--- src/rtl/oam_dma.sv ---
// OAM DMA controller sitting between the CPU and the system bus.
// Copies 160 bytes into OAM on a write to 0xFF46 and gates CPU access below 0xFF00 meanwhile.
module oam_dma (
    input  logic        clk,
    input  logic        reset,
    input  logic [15:0] cpu_addr,
    input  logic        cpu_enable,
    input  logic        cpu_write,
    input  logic [7:0]  cpu_data_out,
    output logic [7:0]  cpu_data_in,
    output logic [15:0] bus_addr,
    output logic        bus_enable,
    output logic        bus_write,
    output logic [7:0]  bus_data_out,
    input  logic [7:0]  bus_data_in,
    output logic [7:0]  oam_addr,
    output logic        oam_write,
    output logic [7:0]  oam_data,
    output logic        dma_active
);

    typedef enum logic [1:0] {
        IDLE   = 2'd0,
        START  = 2'd1,
        ACTIVE = 2'd2
    } state_t;

    state_t      state;
    logic [1:0]  t;
    logic [7:0]  src_hi;
    logic [7:0]  index;
    logic [7:0]  data_latch;
    logic        restart;
    logic        pending;

    logic        ff46_sel;
    logic        ff46_write;
    logic        dma_bus;
    logic        blocked;
    logic [7:0]  src_eff;

    // T-cycle phase; stays in lockstep with the CPU since both leave reset together.
    always_ff @(posedge clk or posedge reset) begin
        if (reset) begin
            t <= 2'd0;
        end else begin
            t <= t + 2'd1;
        end
    end

    // Register writes land at T2; all state changes wait for the M-cycle boundary at T3.
    always_ff @(posedge clk or posedge reset) begin
        if (reset) begin
            state      <= IDLE;
            src_hi     <= 8'hFF;
            index      <= 8'd0;
            data_latch <= 8'd0;
            restart    <= 1'b0;
            pending    <= 1'b0;
        end else begin
            if (t == 2'd2 && ff46_write) begin
                src_hi  <= cpu_data_out;
                pending <= 1'b1;
            end
            if (t == 2'd2 && state == ACTIVE) begin
                data_latch <= bus_data_in;
            end
            if (t == 2'd3) begin
                if (pending) begin
                    state   <= START;
                    index   <= 8'd0;
                    restart <= (state == ACTIVE) || restart;
                    pending <= 1'b0;
                end else begin
                    case (state)
                        START: begin
                            state <= ACTIVE;
                        end
                        ACTIVE: begin
                            if (index == 8'd159) begin
                                state   <= IDLE;
                                index   <= 8'd0;
                                restart <= 1'b0;
                            end else begin
                                index <= index + 8'd1;
                            end
                        end
                        default: begin
                        end
                    endcase
                end
            end
        end
    end

    always_comb begin
        ff46_sel   = (cpu_addr == 16'hFF46);
        ff46_write = cpu_enable & cpu_write & ff46_sel;
        // 0xE0-0xFF pages mirror work RAM at 0xC0-0xDF.
        src_eff    = (src_hi >= 8'hE0) ? (src_hi - 8'h20) : src_hi;
        dma_active = (state == ACTIVE) | ((state == START) & restart);
        dma_bus    = (state == ACTIVE) && (t == 2'd1);
        blocked    = dma_active && (cpu_addr < 16'hFF00);
    end

    // The DMA owns the bus only in T1 of an active M-cycle; the CPU strobes only in T2.
    always_comb begin
        bus_addr     = dma_bus ? {src_eff, index} : cpu_addr;
        bus_write    = dma_bus ? 1'b0 : cpu_write;
        bus_data_out = cpu_data_out;
        bus_enable   = dma_bus | (cpu_enable & ~blocked & ~ff46_sel);
        if (ff46_sel) begin
            cpu_data_in = src_hi;
        end else if (blocked) begin
            cpu_data_in = 8'hFF;
        end else begin
            cpu_data_in = bus_data_in;
        end
    end

    always_comb begin
        oam_write = (state == ACTIVE) && (t == 2'd3);
        oam_addr  = index;
        oam_data  = data_latch;
    end

endmodule
--- config.mk ---
export PLATFORM = ihp-sg13g2
export DESIGN_NAME = oam_dma
export DESIGN_NICKNAME = d
export VERILOG_FILES = /design/src/rtl/oam_dma.sv
export SDC_FILE = /design/constraint.sdc
export NUM_CORES = 1
export LEC_CHECK = 0
export ABC_AREA = 1
export ABC_CLOCK_PERIOD_IN_PS = 2300
export BUFFER_PORTS_ARGS = -buffer_cell sg13g2_buf_2
export CORE_MARGIN = 20
export CORE_UTILIZATION = 45
export DETAILED_ROUTE_END_ITERATION = 10
export PLACE_DENSITY = 0.85
export SETUP_SLACK_MARGIN = 0.5
export SLEW_MARGIN = 20
export SYNTH_ARGS = -nofsm -noshare
export SYNTH_HDL_FRONTEND = slang
export SYNTH_SLANG_ARGS = --single-unit
export TNS_END_PERCENT = 10
--- constraint.sdc ---
create_clock -name clk -period 2.3 [get_ports clk]
set_input_delay 0.46 -clock clk [delete_from_list [all_inputs] [get_ports clk]]
set_output_delay 0.46 -clock clk [all_outputs]
set_load 0.02 [all_outputs]
--- ihp-sg13g2_excerpts/config.mk ---
# From ihp-sg13g2/config.mk (excerpt)
# A value set with ?= is a default, which the design's own settings replace.
export DONT_USE_CELLS += \
sg13g2_lgcp_1 \
sg13g2_sighold \
sg13g2_slgcp_1 \
sg13g2_dfrbp_2
export IO_PLACER_V ?= Metal2
export IO_PLACER_H ?= Metal3
export MIN_ROUTING_LAYER    ?= Metal2
export MAX_ROUTING_LAYER    ?= Metal5
--- ihp-sg13g2_excerpts/tech.lef ---
# From ihp-sg13g2/lef/sg13g2_tech.lef (excerpt)
LAYER Metal2
  TYPE ROUTING ;
  DIRECTION VERTICAL ;
  PITCH 0.48 ;
  WIDTH 0.20 ;
END Metal2
LAYER Metal3
  TYPE ROUTING ;
  DIRECTION HORIZONTAL ;
  PITCH 0.42 ;
  WIDTH 0.20 ;
END Metal3
LAYER Metal4
  TYPE ROUTING ;
  DIRECTION VERTICAL ;
  PITCH 0.48 ;
  WIDTH 0.20 ;
END Metal4
LAYER Metal5
  TYPE ROUTING ;
  DIRECTION HORIZONTAL ;
  PITCH 0.42 ;
  WIDTH 0.20 ;
END Metal5
# From ihp-sg13g2/lef/sg13g2_stdcell.lef (excerpt)
SITE CoreSite
  CLASS CORE ;
  SIZE 0.48 BY 3.78 ;
END CoreSite
--- ihp-sg13g2_excerpts/setRC.tcl ---
# From ihp-sg13g2/setRC.tcl (excerpt)
# Resistance in kohm and capacitance in pF, per um of wire. Final timing uses extracted values instead.
set_layer_rc -layer Metal2 -resistance 2.53519E-03 -capacitance 1.69121E-04
set_layer_rc -layer Metal3 -resistance 1.54329E-03 -capacitance 1.82832E-04
set_layer_rc -layer Metal4 -resistance 6.31424E-04 -capacitance 1.66454E-04
set_layer_rc -layer Metal5 -resistance 6.84051E-04 -capacitance 8.57431E-05
set_wire_rc -signal -resistance 2.07259E-03 -capacitance 1.73072E-04
set_wire_rc -clock -resistance 2.48603E-03 -capacitance 1.44812E-04
--- ihp-sg13g2_excerpts/cells.lib ---
/* Excerpt of the cell library that the flow read, with its values unchanged. Cells: for some kinds
   of gate, the type with the most instances after synthesis of run 1. Some cells of the worst setup
   path after synthesis of run 1 are included. Delay tables are given for some arcs of that path,
   cut to the rows and columns near its slews and loads. Other cells, attributes and tables are
   omitted. */
/* ihp-sg13g2/lib/sg13g2_stdcell_typ_1p20V_25C.lib */
library (sg13g2_stdcell_typ_1p20V_25C) {
  delay_model : table_lookup;
  capacitive_load_unit (1,pf);
  leakage_power_unit : "1pW";
  time_unit : "1ns";
  voltage_unit : "1V";
  input_threshold_pct_fall : 50;
  input_threshold_pct_rise : 50;
  nom_temperature : 25;
  nom_voltage : 1.2;
  output_threshold_pct_fall : 50;
  output_threshold_pct_rise : 50;
  slew_lower_threshold_pct_fall : 20;
  slew_lower_threshold_pct_rise : 20;
  slew_upper_threshold_pct_fall : 80;
  slew_upper_threshold_pct_rise : 80;
  operating_conditions (sg13g2_stdcell_typ_1p20V_25C) {
    process : 1;
    temperature : 25;
    voltage : 1.2;
  }
  lu_table_template (TIMING_DELAY_7x7ds1) {
    variable_1 : input_net_transition;
    variable_2 : total_output_net_capacitance;
  }
  cell (sg13g2_buf_1) {
    area : 7.2576;
    cell_leakage_power : 110.317;
    pin (X) {
      direction : "output";
      function : "A";
      max_capacitance : 0.3;
    }
    pin (A) {
      direction : "input";
      capacitance : 0.00226339;
    }
  }
  cell (sg13g2_dfrbpq_1) {
    area : 48.9888;
    cell_leakage_power : 510.516;
    pin (Q) {
      direction : "output";
      function : "IQ";
      max_capacitance : 0.3;
    }
    pin (CLK) {
      direction : "input";
      capacitance : 0.00276968;
    }
    pin (D) {
      direction : "input";
      capacitance : 0.00141962;
    }
    pin (RESET_B) {
      direction : "input";
      capacitance : 0.00508666;
    }
    ff (IQ,IQN) {
      clear : "RESET_B'";
      clocked_on : "CLK";
      next_state : "D";
    }
  }
  cell (sg13g2_inv_1) {
    area : 5.4432;
    cell_leakage_power : 63.0032;
    pin (Y) {
      direction : "output";
      function : "!(A)";
      max_capacitance : 0.3;
    }
    pin (A) {
      direction : "input";
      capacitance : 0.00286745;
    }
  }
  cell (sg13g2_nand2_1) {
    area : 7.2576;
    cell_leakage_power : 81.2456;
    pin (Y) {
      direction : "output";
      function : "!(A*B)";
      max_capacitance : 0.3;
      timing () {
        related_pin : "A";
        timing_sense : negative_unate;
        timing_type : combinational;
        cell_rise (TIMING_DELAY_7x7ds1) {
          index_1 ("0.0966, 0.174, 0.3294");
          index_2 ("0.001, 0.0234");
          values ( \
            "0.0437056, 0.129513", \
            "0.0541793, 0.163308", \
            "0.0673349, 0.215685" \
          );
        }
      }
    }
    pin (A) {
      direction : "input";
      capacitance : 0.00288593;
    }
    pin (B) {
      direction : "input";
      capacitance : 0.00297812;
    }
  }
  cell (sg13g2_nand2_2) {
    area : 10.8864;
    pin (Y) {
      direction : "output";
      function : "!(A*B)";
      max_capacitance : 0.6;
      timing () {
        related_pin : "A";
        timing_sense : negative_unate;
        timing_type : combinational;
        cell_fall (TIMING_DELAY_7x7ds1) {
          index_1 ("0.0186, 0.0966");
          index_2 ("0.001, 0.0468, 0.078");
          values ( \
            "0.027759, 0.128487, 0.194985", \
            "0.0486642, 0.169885, 0.237191" \
          );
        }
      }
      timing () {
        related_pin : "B";
        timing_sense : negative_unate;
        timing_type : combinational;
        cell_fall (TIMING_DELAY_7x7ds1) {
          index_1 ("0.0186, 0.0966, 0.174");
          index_2 ("0.001, 0.0468");
          values ( \
            "0.0335398, 0.133185", \
            "0.0573555, 0.170153", \
            "0.0707263, 0.201703" \
          );
        }
      }
    }
    pin (A) {
      direction : "input";
      capacitance : 0.00559162;
    }
    pin (B) {
      direction : "input";
      capacitance : 0.00571313;
    }
  }
  cell (sg13g2_nand3_1) {
    area : 9.072;
    pin (Y) {
      direction : "output";
      function : "!(A*B*C)";
      max_capacitance : 0.3;
      timing () {
        related_pin : "C";
        timing_sense : negative_unate;
        timing_type : combinational;
        cell_fall (TIMING_DELAY_7x7ds1) {
          index_1 ("0.0186, 0.0966");
          index_2 ("0.001, 0.0234, 0.039");
          values ( \
            "0.0571511, 0.192513, 0.285443", \
            "0.0828929, 0.223763, 0.317191" \
          );
        }
      }
    }
    pin (A) {
      direction : "input";
      capacitance : 0.00287977;
    }
    pin (B) {
      direction : "input";
      capacitance : 0.00300949;
    }
    pin (C) {
      direction : "input";
      capacitance : 0.00297917;
    }
  }
  cell (sg13g2_nor2_2) {
    area : 10.8864;
    pin (Y) {
      direction : "output";
      function : "!(A+B)";
      max_capacitance : 0.3;
      timing () {
        related_pin : "A";
        timing_sense : negative_unate;
        timing_type : combinational;
        cell_rise (TIMING_DELAY_7x7ds1) {
          index_1 ("0.0186, 0.0966");
          index_2 ("0.001, 0.0234");
          values ( \
            "0.0393946, 0.106203", \
            "0.0627281, 0.136898" \
          );
        }
      }
    }
    pin (A) {
      direction : "input";
      capacitance : 0.00580332;
    }
    pin (B) {
      direction : "input";
      capacitance : 0.00560432;
    }
  }
  cell (sg13g2_nor2b_2) {
    area : 12.7008;
    pin (Y) {
      direction : "output";
      function : "!(A+!B_N)";
      max_capacitance : 0.6;
      timing () {
        related_pin : "B_N";
        timing_sense : positive_unate;
        timing_type : combinational;
        cell_rise (TIMING_DELAY_7x7ds1) {
          index_1 ("0.0186, 0.0966");
          index_2 ("0.001, 0.0468");
          values ( \
            "0.0785573, 0.213982", \
            "0.116584, 0.252127" \
          );
        }
      }
    }
    pin (A) {
      direction : "input";
      capacitance : 0.00567165;
    }
    pin (B_N) {
      direction : "input";
      capacitance : 0.00268047;
    }
  }
  cell (sg13g2_o21ai_1) {
    area : 9.072;
    cell_leakage_power : 126.64;
    pin (Y) {
      direction : "output";
      function : "!((A1+A2)*B1)";
      max_capacitance : 0.3;
    }
    pin (A1) {
      direction : "input";
      capacitance : 0.00337155;
    }
    pin (A2) {
      direction : "input";
      capacitance : 0.0033406;
    }
    pin (B1) {
      direction : "input";
      capacitance : 0.00320963;
    }
  }
}
The excerpt's cells in the synthesized netlist of run 1.
Cells by type: nand2_1 (count 51, area of all instances 370.1 sq um); dfrbpq_1 (count 30, area of all instances 1469.7 sq um); o21ai_1 (count 27, area of all instances 244.9 sq um); inv_1 (count 23, area of all instances 125.2 sq um); nand3_1 (count 17, area of all instances 154.2 sq um); buf_1 (count 9, area of all instances 65.3 sq um); nand2_2 (count 8, area of all instances 87.1 sq um); nor2_2 (count 6, area of all instances 65.3 sq um); nor2b_2 (count 1, area of all instances 12.7 sq um); other types (16) (count 57, area of all instances 662.1 sq um); all cells (count 229, area of all instances 3256.7 sq um).

Worst setup path after synthesis of run 1, arc by arc. Ideal clock, no wire load.

Kind: input-to-output. Arrival at the input port: 0.4600 ns.

Arc by arc: nand2_2 (pins B to Y, transitions rise to fall, slew at the input 0.0000 ns, fanout 1, output load 0.0058 pF, arc delay 0.0381 ns); nor2_2 (pins A to Y, transitions fall to rise, slew at the input 0.0273 ns, fanout 1, output load 0.0027 pF, arc delay 0.0472 ns); nor2b_2 (pins B_N to Y, transitions rise to rise, slew at the input 0.0309 ns, fanout 3, output load 0.0115 pF, arc delay 0.1157 ns); nand2_2 (pins A to Y, transitions rise to fall, slew at the input 0.0777 ns, fanout 10, output load 0.0366 pF, arc delay 0.1340 ns); nand2_1 (pins A to Y, transitions fall to rise, slew at the input 0.1230 ns, fanout 1, output load 0.0031 pF, arc delay 0.0561 ns); nand3_1 (pins C to Y, transitions rise to fall, slew at the input 0.0436 ns, fanout 1, output load 0.0200 pF, arc delay 0.1817 ns).

Arrival time: 1.0328 ns. Data required time: 1.8400 ns. Setup slack: 0.8072 ns.

==> summary.md, run 1 <==
| Metric | Value |
|---|---|
| Finish-stage setup viols | 0 |
| Worst Max-Slew Pin Slew | 0.229 ns |
| Die Span X | 125 um |
| FF+latch area | 1470 sq um |
| Dpl hpwl | around 6700 um |
| Initial Util | 0.486 |
| Cells after synthesis | 229 |
| Tot GR Track Use | 0.0697 |
| CTS tree | built |
| Synth warn | 1 |
| Multi-input logic area | 1460 sq um |
| RSZ-0062 raised after global routing | true |
| Port-buffer cells | 87 |
| DP Area | around 4000 sq um |
| Fin. Hold Viols | 0 |
| Period minus WS final | 1.73 ns |
| MaxCap Viol Count | 0 |
| Synth Net Count | about 270 |
| Worst setup SP type | input port |
| Share of cells above drive strength 1 | 0.370 |
| Final instance area | 4160 sq um |
| GR Overflow Total | 0 |
| Leak | 0.179 uW |
| Worst hold slack | 0.301 ns |
| Std-Cell Rows | 21 |
| PwrDens | about 250 nW/um^2 |
| Nets | approximately 370 |
| Root Buffer | buf_4 |
| Outcome | completed |
| Max-slew violations | 0 |
| Synthesized area per cell | 14.2 sq um |
| Setup crit end kind | output port |
| Setup TNS | 0 ns |
| Critical-path cell list | buf_2 > nand2_2 > nor2_2 > nor2b_2 > inv_1 > nand2_2 > buf_1 > nand3_1 > buf_2 |
| Die area | about 16000 sq um |
| Initial antenna violation count | 0 |
| Core ar. | ~6700 sq um |
| Non-filler cells, final | between 300 and 400 |
| Avg WL per Cell | between 20 and 25 um |
| Count of different cell masters after synthesis | 25 |
| Vias in the first global route | roughly 1800 |
| Total CTS buffers | 9 |
| Max-fanout violation count | 0 |
| H-Tree Depth | 3 |
| Die H | about 130 um |
| Final wirelength | 8030 um |
| Post-synth top area share | 0.451 |
| Largest net degree at the start of global routing | 9 |
| Vias per cell | 5.37 |
| Final ANT Viol Nets | 0 |
| Worst vdd ir | 3.62 mV |
| Hold_buf cts | 0 |
| CP arrival | 1.27 ns |
| Fin util | 0.620 |
| DRC violations left | 0 |
| Critical-path maximum fanout | 8 |
| Top cells by area, synth | dfrbpq_1, nand2_1, o21ai_1 |
| # fillers | 373 |
| N_taps | 0 |
| Hold Path Class | reg -> reg |
| ANT cells | 0 |
| Dpl cells | 316 |
| Rel. slew slack | 0.909 |
| Slowest cell delay on critical path | 0.16 ns |
| Initial drt markers | between 100 and 150 |
| Flops & latches, synth | 30 |
| Placer Congestion | 0.532 |
| Highest-delay cell along the critical path | buf_1 |
| Worst-case clock buffer depth | 2 |
| Clock sinks | 30 |
| Area grow syn2layout | 27.7% |
| Reg2reg setup slack | 1.17 ns |
| Required time of the critical path | around 1.8 ns |
| Sequential element share of the synthesized area | 0.451 |
| Clock skew | 0.00280 ns |
| Maximum clock rate | roughly 580 MHz |
| Drt pass-1 iters | 4 |
| # IOs | between 80 and 90 |
| Worst-path clk slew | about 0.04 ns |
| Fin crit share | 0.751 |
| Biggest area consumer among synthesized cells | dfrbpq_1 |
| Cell Area, Synth | 3260 sq um |
| First-pass GRT wire length | 11800 um |
| Crit Path Class | in -> out |
| DR vias | 1771 |
| Worst-skew pair later-pin latency | approximately 0.21 ns |
-- path summary, 6_finish.rpt --
kind / cells after the start / from / to
min in group asynchronous: 2 / reset / state[0]
setup / recovery: 9 / cpu_addr[9] / cpu_data_in[7]
hold reg to reg: 2 / restart / restart
hold / removal: 2 / restart / restart
setup reg to reg: 7 / t[1] / src_hi[5]
max in group asynchronous: 3 / reset / oam_data[3]
-- registers in the layout (all words and copies together) (netlist names) --
name / cells
oam_data: 8
pending: 1
restart: 1
oam_addr: 8
state: 2
t: 2
src_hi: 8
-- where the power goes --
| part | switching, uW | total (uW) | internal, uW |
|---|---|---|---|
| Clock | 116 | 262 | 145 |
| Combinational | 33.2 | 62.6 | 29.3 |
| Sequential | 2.42 | 700 | 698 |
| Total | 152 | 1020 | 872 |
-- logic make-up after synthesis --
logic type	after synthesis	share of synthesized area
muxes	8	0.0446
AOI/OAI and AO/OA	40	0.118
DFF	30	0.451
and+or+nand+nor	109	0.285
buffers and inverters	42	0.101
-- worst max-delay path: cells and delay by family --
family | cells | cell delay (ns)
buffers and inverters | 4 | 0.40
and+or+nand+nor | 5 | 0.40
-- synth_stat cells, drive strengths merged --
library cell   n
a22oi          3
nand2b        10
nor3           3
dfrbpq        30
inv           28
nor2          15
nor2b          2
nand4          3
mux2           8
nand3         17
a21oi          7
nand2         59
buf           14
o21ai         27
a21o           3
-- metrics by stage --
stage	setup WS (ns)	total power [uW]
3_3_place_gp	0.570	769
5_1_grt	0.486	1060
2_1_floorplan	0.807	732
6_report	0.572	1020
3_5_place_dp	0.550	770
4_1_cts	0.534	1030
-- per-layer routing --
layer   GRT usage  wire, um  vias up
Metal1          -         -      958
Metal2      0.190      4690      777
Metal3      0.100      3180       36
Metal4          0       160        0
Metal5          0         0        -
-- final cells by class --
class                      count  area share
sequential                    30       0.353
multi-input combinational    157       0.352
clock inverter                 2     0.00262
inverter                      28      0.0397
clock buffer                   9      0.0314
timing repair buffer         104       0.222
-- cell usage in the layout, fill, tap and decap left out --
cell / count
buf_4: 10
inv_2: 4
a21oi_1: 6
dfrbpq_1: 30
o21ai_1: 27
nor2_2: 7
nor3_1: 1
nand2b_1: 10
a21o_1: 3
a22oi_1: 3
a21oi_2: 1
inv_4: 1
nand4_1: 3
nor2b_2: 1
nor2b_1: 1
buf_2: 88
mux2_1: 8
inv_1: 25
nor3_2: 2
nand3_1: 17
nor2_1: 8
nand2_1: 51
nand2_2: 8
buf_1: 15
-- what timing repair did --
item / CTS / global route
resized for setup: 2 / 2
pin swaps: 0 / 1
endpoints found under the setup margin: 4 / 13
setup buffers: 0 / 3
hold endpoints to repair: 0 / 0
Note: power is estimated with default switching activity, not from simulation.
==> run 2: changes to the inputs <==
--- a/config.mk
+++ b/config.mk
@@ -6,12 +6,12 @@
 export NUM_CORES = 1
 export LEC_CHECK = 0
 export ABC_AREA = 1
-export ABC_CLOCK_PERIOD_IN_PS = 2300
+export ABC_CLOCK_PERIOD_IN_PS = 1570
 export BUFFER_PORTS_ARGS = -buffer_cell sg13g2_buf_2
 export CORE_MARGIN = 20
-export CORE_UTILIZATION = 45
+export CORE_UTILIZATION = 44
 export DETAILED_ROUTE_END_ITERATION = 10
-export PLACE_DENSITY = 0.85
+export PLACE_DENSITY = 0.86
 export SETUP_SLACK_MARGIN = 0.5
 export SLEW_MARGIN = 20
 export SYNTH_ARGS = -nofsm -noshare
==> constraint.sdc (replaced) <==
create_clock -name clk -period 1.57 [get_ports clk]
set_input_delay 0.314 -clock clk [delete_from_list [all_inputs] [get_ports clk]]
set_output_delay 0.314 -clock clk [all_outputs]
set_load 0.02 [all_outputs]
==> run 2 against run 1 <==
Die area grew 1.5%. Hold slack got worse by 0.053 ns. Critical path depth down 1. Global-route usage is 0.48 points higher. Total power rose by 49%. Critical path type unchanged.
==> summary.md, run 2 (same netlist as run 1, synthesis figures left out) <==
| Metric | Value |
|---|---|
| Outcome | completed |
| CTS tree | built |
| Leak | 0.197 uW |
| Hold Path Class | in -> reg |
| Routed wl Metal4 | ~330 um |
| Worst path most repeated cell | nand2_2 |
| Tot GR Track Use | 0.0745 |
| Required time of the critical path | 1.26 ns |
| Placer Congestion | 0.565 |
| DP Area | around 4000 sq um |
| ANT cells | 0 |
| PwrDens | ~340 nW/um^2 |
| Worst-skew pair later-pin latency | 0.21 ns |
| Total CTS buffers | 9 |
| MaxCap Viol Count | 0 |
| Commonest non-fill, non-tap cell in the layout | buf_2 |
| Area grow syn2layout | 38.2% |
| Std-Cell Rows | 22 |
| Setup crit end kind | output port |
| First-pass GRT wire length | approximately 13000 um |
| Hold_buf cts | 0 |
| Critical-path cell list | buf_16 > nand4_1 > nor2b_2 > nand2_2 > buf_8 > nand2_2 > nand3_1 > buf_2 |
| CP arrival | 1.11 ns |
| N_taps | 0 |
| Share of cells above drive strength 1 | 0.403 |
| Initial drt markers | 92 |
| Final wirelength | around 8500 um |
| Rel. slew slack | 0.905 |
| Clock sinks | 30 |
| Largest net degree at the start of global routing | 9 |
| Setup WS post-layout | 0.144 ns |
| Vias per cell | 5.34 |
| Dpl hpwl | 6670 um |
| Worst vdd ir | 3.97 mV |
| Crit Path Class | in -> out |
| Critical-path maximum fanout | 5 |
| Initial antenna violation count | 0 |
| Period minus WS final | 1.43 ns |
| Root Buffer | buf_4 |
| Drt pass-1 iters | 4 |
| Vias in the first global route | around 1900 |
| Finish-stage setup viols | 0 |
| Most frequent cells in the layout | buf_2, nand2_1, dfrbpq_1 |
| Fin crit share | 0.908 |
| Worst-case clock buffer depth | 2 |
| Worst-path clk slew | 0.04 ns |
| Worst setup SP type | input port |
| Avg WL per Cell | ~25 um |
| Slowest cell delay on critical path | 0.15 ns |
| Worst Max-Slew Pin Slew | 0.239 ns |
| Highest-delay cell along the critical path | nand4_1 |
| Dpl ws | 0.102 ns |
| Critical path's top delay family | simple AND/OR/NAND/NOR gates |
| Routed wl Metal3 | 3320 um |
| H-Tree Depth | 3 |
| Initial Util | 0.458 |
| CP bufs+invs | 3 |
| Core ar. | 7110 sq um |
| Die area | between 15000 and 20000 sq um |
| DRC violations left | 0 |
| RSZ-0062 raised after global routing | true |
| Port-buffer cells | 87 |
| DR vias | 1814 |
| Max-slew violations | 0 |
| Fin. Hold Viols | 0 |
| DRT Metal2 WL | just under 5000 um |
| Clock skew | 0.00550 ns |
| Setup TNS | 0 ns |
| Nets | 376 |
| GR Overflow Total | 0 |
| Final instance area | 4500 sq um |
| Final ANT Viol Nets | 0 |
| Die Span X | 126 um |
| # IOs | 88 |
| Maximum clock rate | 701 MHz |
| Max-fanout violation count | 0 |
| Die H | 126 um |
[run 2: changes by cell type in the layout (fill, tap and decap cells not counted)]
cell / delta
inv_2: -1
buf_1: +2
buf_2: -4
buf_16: +2
nor2_1: -1
nor2_2: +1
nand2_1: -4
dfrbpq_1: -2
dfrbpq_2: +2
inv_4: +1
buf_4: -1
nand2_2: +4
buf_8: +11
[run 2: cell type report]
type | instances | area [sq um]
fillers | 367 | 2610
multi-input cells | 157 | 1480
flip-flops and latches | 30 | 1470
repair buffers | 114 | 1240
inverters | 28 | 169
clock buffers | 9 | 131
clock inverters | 2 | 10.9
[run 2: timing repair]
item,in CTS,in global routing
pin swaps,9,3
cloned,0,0
endpoints found under the setup margin,29,43
gates resized for setup,23,8
setup buffers,9,3
[run 2: final timing paths]
| kind | endpoint | cells after the start | startpoint | slack [ns] |
|---|---|---|---|---|
| max | cpu_data_in[4] | 8 | cpu_addr[8] | 0.14 |
| min | src_hi[3] | 2 | cpu_data_out[3] | 0.25 |
| max reg2reg | oam_addr[1] | 8 | t[0] | 0.41 |
| min reg2reg | t[0] | 1 | t[0] | 0.27 |
| max in group asynchronous | src_hi[3] | 3 | reset | 0.85 |
| min in group asynchronous | oam_addr[6] | 2 | reset | 0.41 |
[run 2: worst reg2reg max path, stage delays in order, from the launching register on]
cell	delay, ns
dfrbpq_2	0.19
buf_1	0.12
nand2_2	0.10
a21oi_2	0.14
buf_1	0.17
inv_1	0.08
nor2_1	0.10
inv_1	0.06
a21oi_1	0.06
[run 2: power by group]
part	switching, uW	internal [uW]
clock	174	213
sequential	3.18	1020
combinational	49.5	62.0
[run 2: routing by layer]
metal | track usage | vias to the layer above | part of all wire
Metal5 | 0 | - | 0
Metal4 | 0.00479 | 0 | 0.039
Metal3 | 0.105 | 46 | 0.39
Metal2 | 0.202 | 783 | 0.57
Metal1 | - | 985 | -
[run 2: per-stage QoR]
step	std cells	utilization	power, uW	hold slack (ns)
2_1_floorplan	229	-	1070	0.267
3_3_place_gp	317	0.563	1130	0.281
3_5_place_dp	317	0.563	1130	0.281
4_1_cts	337	0.620	1520	0.238
5_1_grt	340	0.633	1570	0.227
6_report	340	0.633	1530	0.249
==> run 3: changes to the inputs <==
--- a/config.mk
+++ b/config.mk
@@ -12,7 +12,7 @@
 export CORE_UTILIZATION = 44
 export DETAILED_ROUTE_END_ITERATION = 10
 export PLACE_DENSITY = 0.86
-export SETUP_SLACK_MARGIN = 0.5
+export SETUP_SLACK_MARGIN = 0.1
 export SLEW_MARGIN = 20
 export SYNTH_ARGS = -nofsm -noshare
 export SYNTH_HDL_FRONTEND = slang
==> constraint.sdc (replaced) <==
create_clock -name clk -period 1.57 [get_ports clk]
set_input_delay 0.314 -clock clk [delete_from_list [all_inputs] [get_ports clk]]
set_output_delay 0.314 -clock clk [all_outputs]
set_load 0.005 [all_outputs]
==> run 3 against run 2 <==
Combinational power decreased by 28%. Cell count decreased by 0.59%. Count of clock-buffer cells in the layout unchanged. Setup slack got worse by 0.0079 ns. Sequential share of layout area increased by 1.7 points. Design area decreased by 5.0%. Hold slack got worse by 0.011 ns. Clock power increased by 2%.
==> summary.md, run 3 (same netlist as run 1, synthesis figures left out) <==
| Metric | Value |
|---|---|
| Outcome | completed |
| Port-buffer cells | 87 |
| Reg2reg setup slack | 0.51 ns |
| Combinational share of power | 0.054 |
| Fin. Hold Viols | 0 |
| Dpl ws | approximately 0.11 ns |
| Required time of the critical path | between 1 and 1.5 ns |
| RSZ-0062 raised after global routing | true |
| ANT cells | 0 |
| Worst-skew pair later-pin latency | ~0.22 ns |
| Nets | ~370 |
| Worst vdd ir | 3.14 mV |
| GR Overflow Total | 0 |
| Hold Path Class | in -> reg |
| Period minus WS final | 1.43 ns |
| Die area | approximately 16000 sq um |
| Core ar. | about 7100 sq um |
| Vias per cell | 5.34 |
| Std-Cell Rows | 22 |
| DP Area | 4010 sq um |
| Sw Pwr | ~220 uW |
| Part of the power in registers | 0.684 |
| Worst-path clk slew | 0.04 ns |
| Vias in the first global route | 1826 |
| Initial Util | 0.458 |
| Finish-stage setup viols | 0 |
| Final ANT Viol Nets | 0 |
| Worst Max-Slew Pin Slew | between 0.15 and 0.2 ns |
| Metal3 usage | 0.105 |
| Gr busiest metal | Metal2 |
| Fin util | 0.601 |
| Placer Congestion | 0.571 |
| Most frequent cells in the layout | buf_2, nand2_1, dfrbpq_1 |
| Tot GR Track Use | 0.0699 |
| Initial drt markers | 84 |
| # IOs | between 80 and 90 |
| GR Util Metal4 | 0 |
| Max-fanout violation count | 0 |
| Setup WS post-layout | 0.136 ns |
| Leak | 0.201 uW |
| Initial antenna violation count | 0 |
| Die H | 126 um |
| Share of cells above drive strength 1 | 0.388 |
| MaxCap Viol Count | 0 |
| Commonest non-fill, non-tap cell in the layout | buf_2 |
| Global routing usage on Metal2 | 0.185 |
| H-Tree Depth | 3 |
| PwrDens | 351 nW/um^2 |
| Setup crit end kind | output port |
| Worst setup SP type | input port |
| Setup TNS | 0 ns |
| CTS tree | built |
| Drt pass-1 iters | 4 |
| DR vias | 1804 |
| Largest net degree at the start of global routing | 9 |
| DRC violations left | 0 |
| Worst-case clock buffer depth | 2 |
| Critical-path maximum fanout | 4 |
| CP arrival | ~1.1 ns |
| N_taps | 0 |
| Final instance area | approximately 4300 sq um |
| Clock sinks | 30 |
| Rel. slew slack | 0.920 |
| Die Span X | 126 um |
| Final wirelength | 8130 um |
| Crit Path Class | in -> out |
| Clk pwr share | 0.262 |
| Dpl hpwl | 6570 um |
| Max-slew violations | 0 |
| Maximum clock rate | 697 MHz |
| First-pass GRT wire length | around 12000 um |
| Hold_buf cts | 0 |
| Fin crit share | 0.913 |
| Tot Pwr | between 1500 and 2000 uW |
| Clock skew | 0.00521 ns |
| Int Power | 1280 uW |
| Switch share | 0.147 |
| Total CTS buffers | 9 |
| Avg WL per Cell | 24.1 um |
| Root Buffer | buf_4 |
| Area grow syn2layout | 31.2% |
-- run 3: worst paths after layout --
path                            startpoint        endpoint  depth (start not counted)
min in group asynchronous            reset         pending                          2
hold / removal             cpu_data_out[3]       src_hi[3]                          2
max in group asynchronous            reset            t[0]                          4
hold reg to reg                    restart         restart                          2
setup reg to reg                      t[1]       src_hi[5]                          7
setup / recovery              cpu_addr[13]  cpu_data_in[5]                          8
-- run 3: final cells by class --
| type | count | area (sq um) |
|---|---|---|
| timing repair buffer | 112 | 1020 |
| sequential | 30 | 1470 |
| fill | 399 | 2830 |
| multi-input combinational | 157 | 1470 |
| inverter | 28 | 165 |
| clock inverter | 2 | 10.9 |
| clock buffer | 9 | 131 |
-- run 3: stage by stage --
stage               hold WS, ns  std cells
floorplan                 0.267        229
global placement          0.281        319
detailed placement        0.288        319
CTS                       0.229        331
global route              0.224        338
finish                    0.238        338
-- run 3: worst max-delay path, cell delays in order --
cell     delay (ns)
buf_2          0.06
nand4_1        0.17
nor2b_2        0.12
nand2_2        0.11
buf_1          0.11
nand2_1        0.04
nand3_1        0.09
buf_2          0.10
-- run 3: timing repair --
action	in CTS	in global routing
gates cloned	0	0
setup buffers	1	7
pin swaps	2	1
gates resized for setup	3	11
endpoints found under the setup margin	14	20
-- run 3: power by group through the flow --
| stage | sequential [uW] | combinational, uW | clock, uW |
|---|---|---|---|
| 2_1_floorplan | 1040 | 25.1 | 0 |
| 3_3_place_gp | 1040 | 79.2 | 0 |
| 3_5_place_dp | 1040 | 80.5 | 0 |
| 4_1_cts | 1030 | 81.0 | 401 |
| 5_1_grt | 1030 | 87.4 | 435 |
| 6_report | 1030 | 80.4 | 394 |
-- run 3: metal layers --
layer	wire, um	up-vias
Metal2	4560	794
Metal1	-	975
Metal4	209	0
Metal3	3360	35
Metal5	0	-
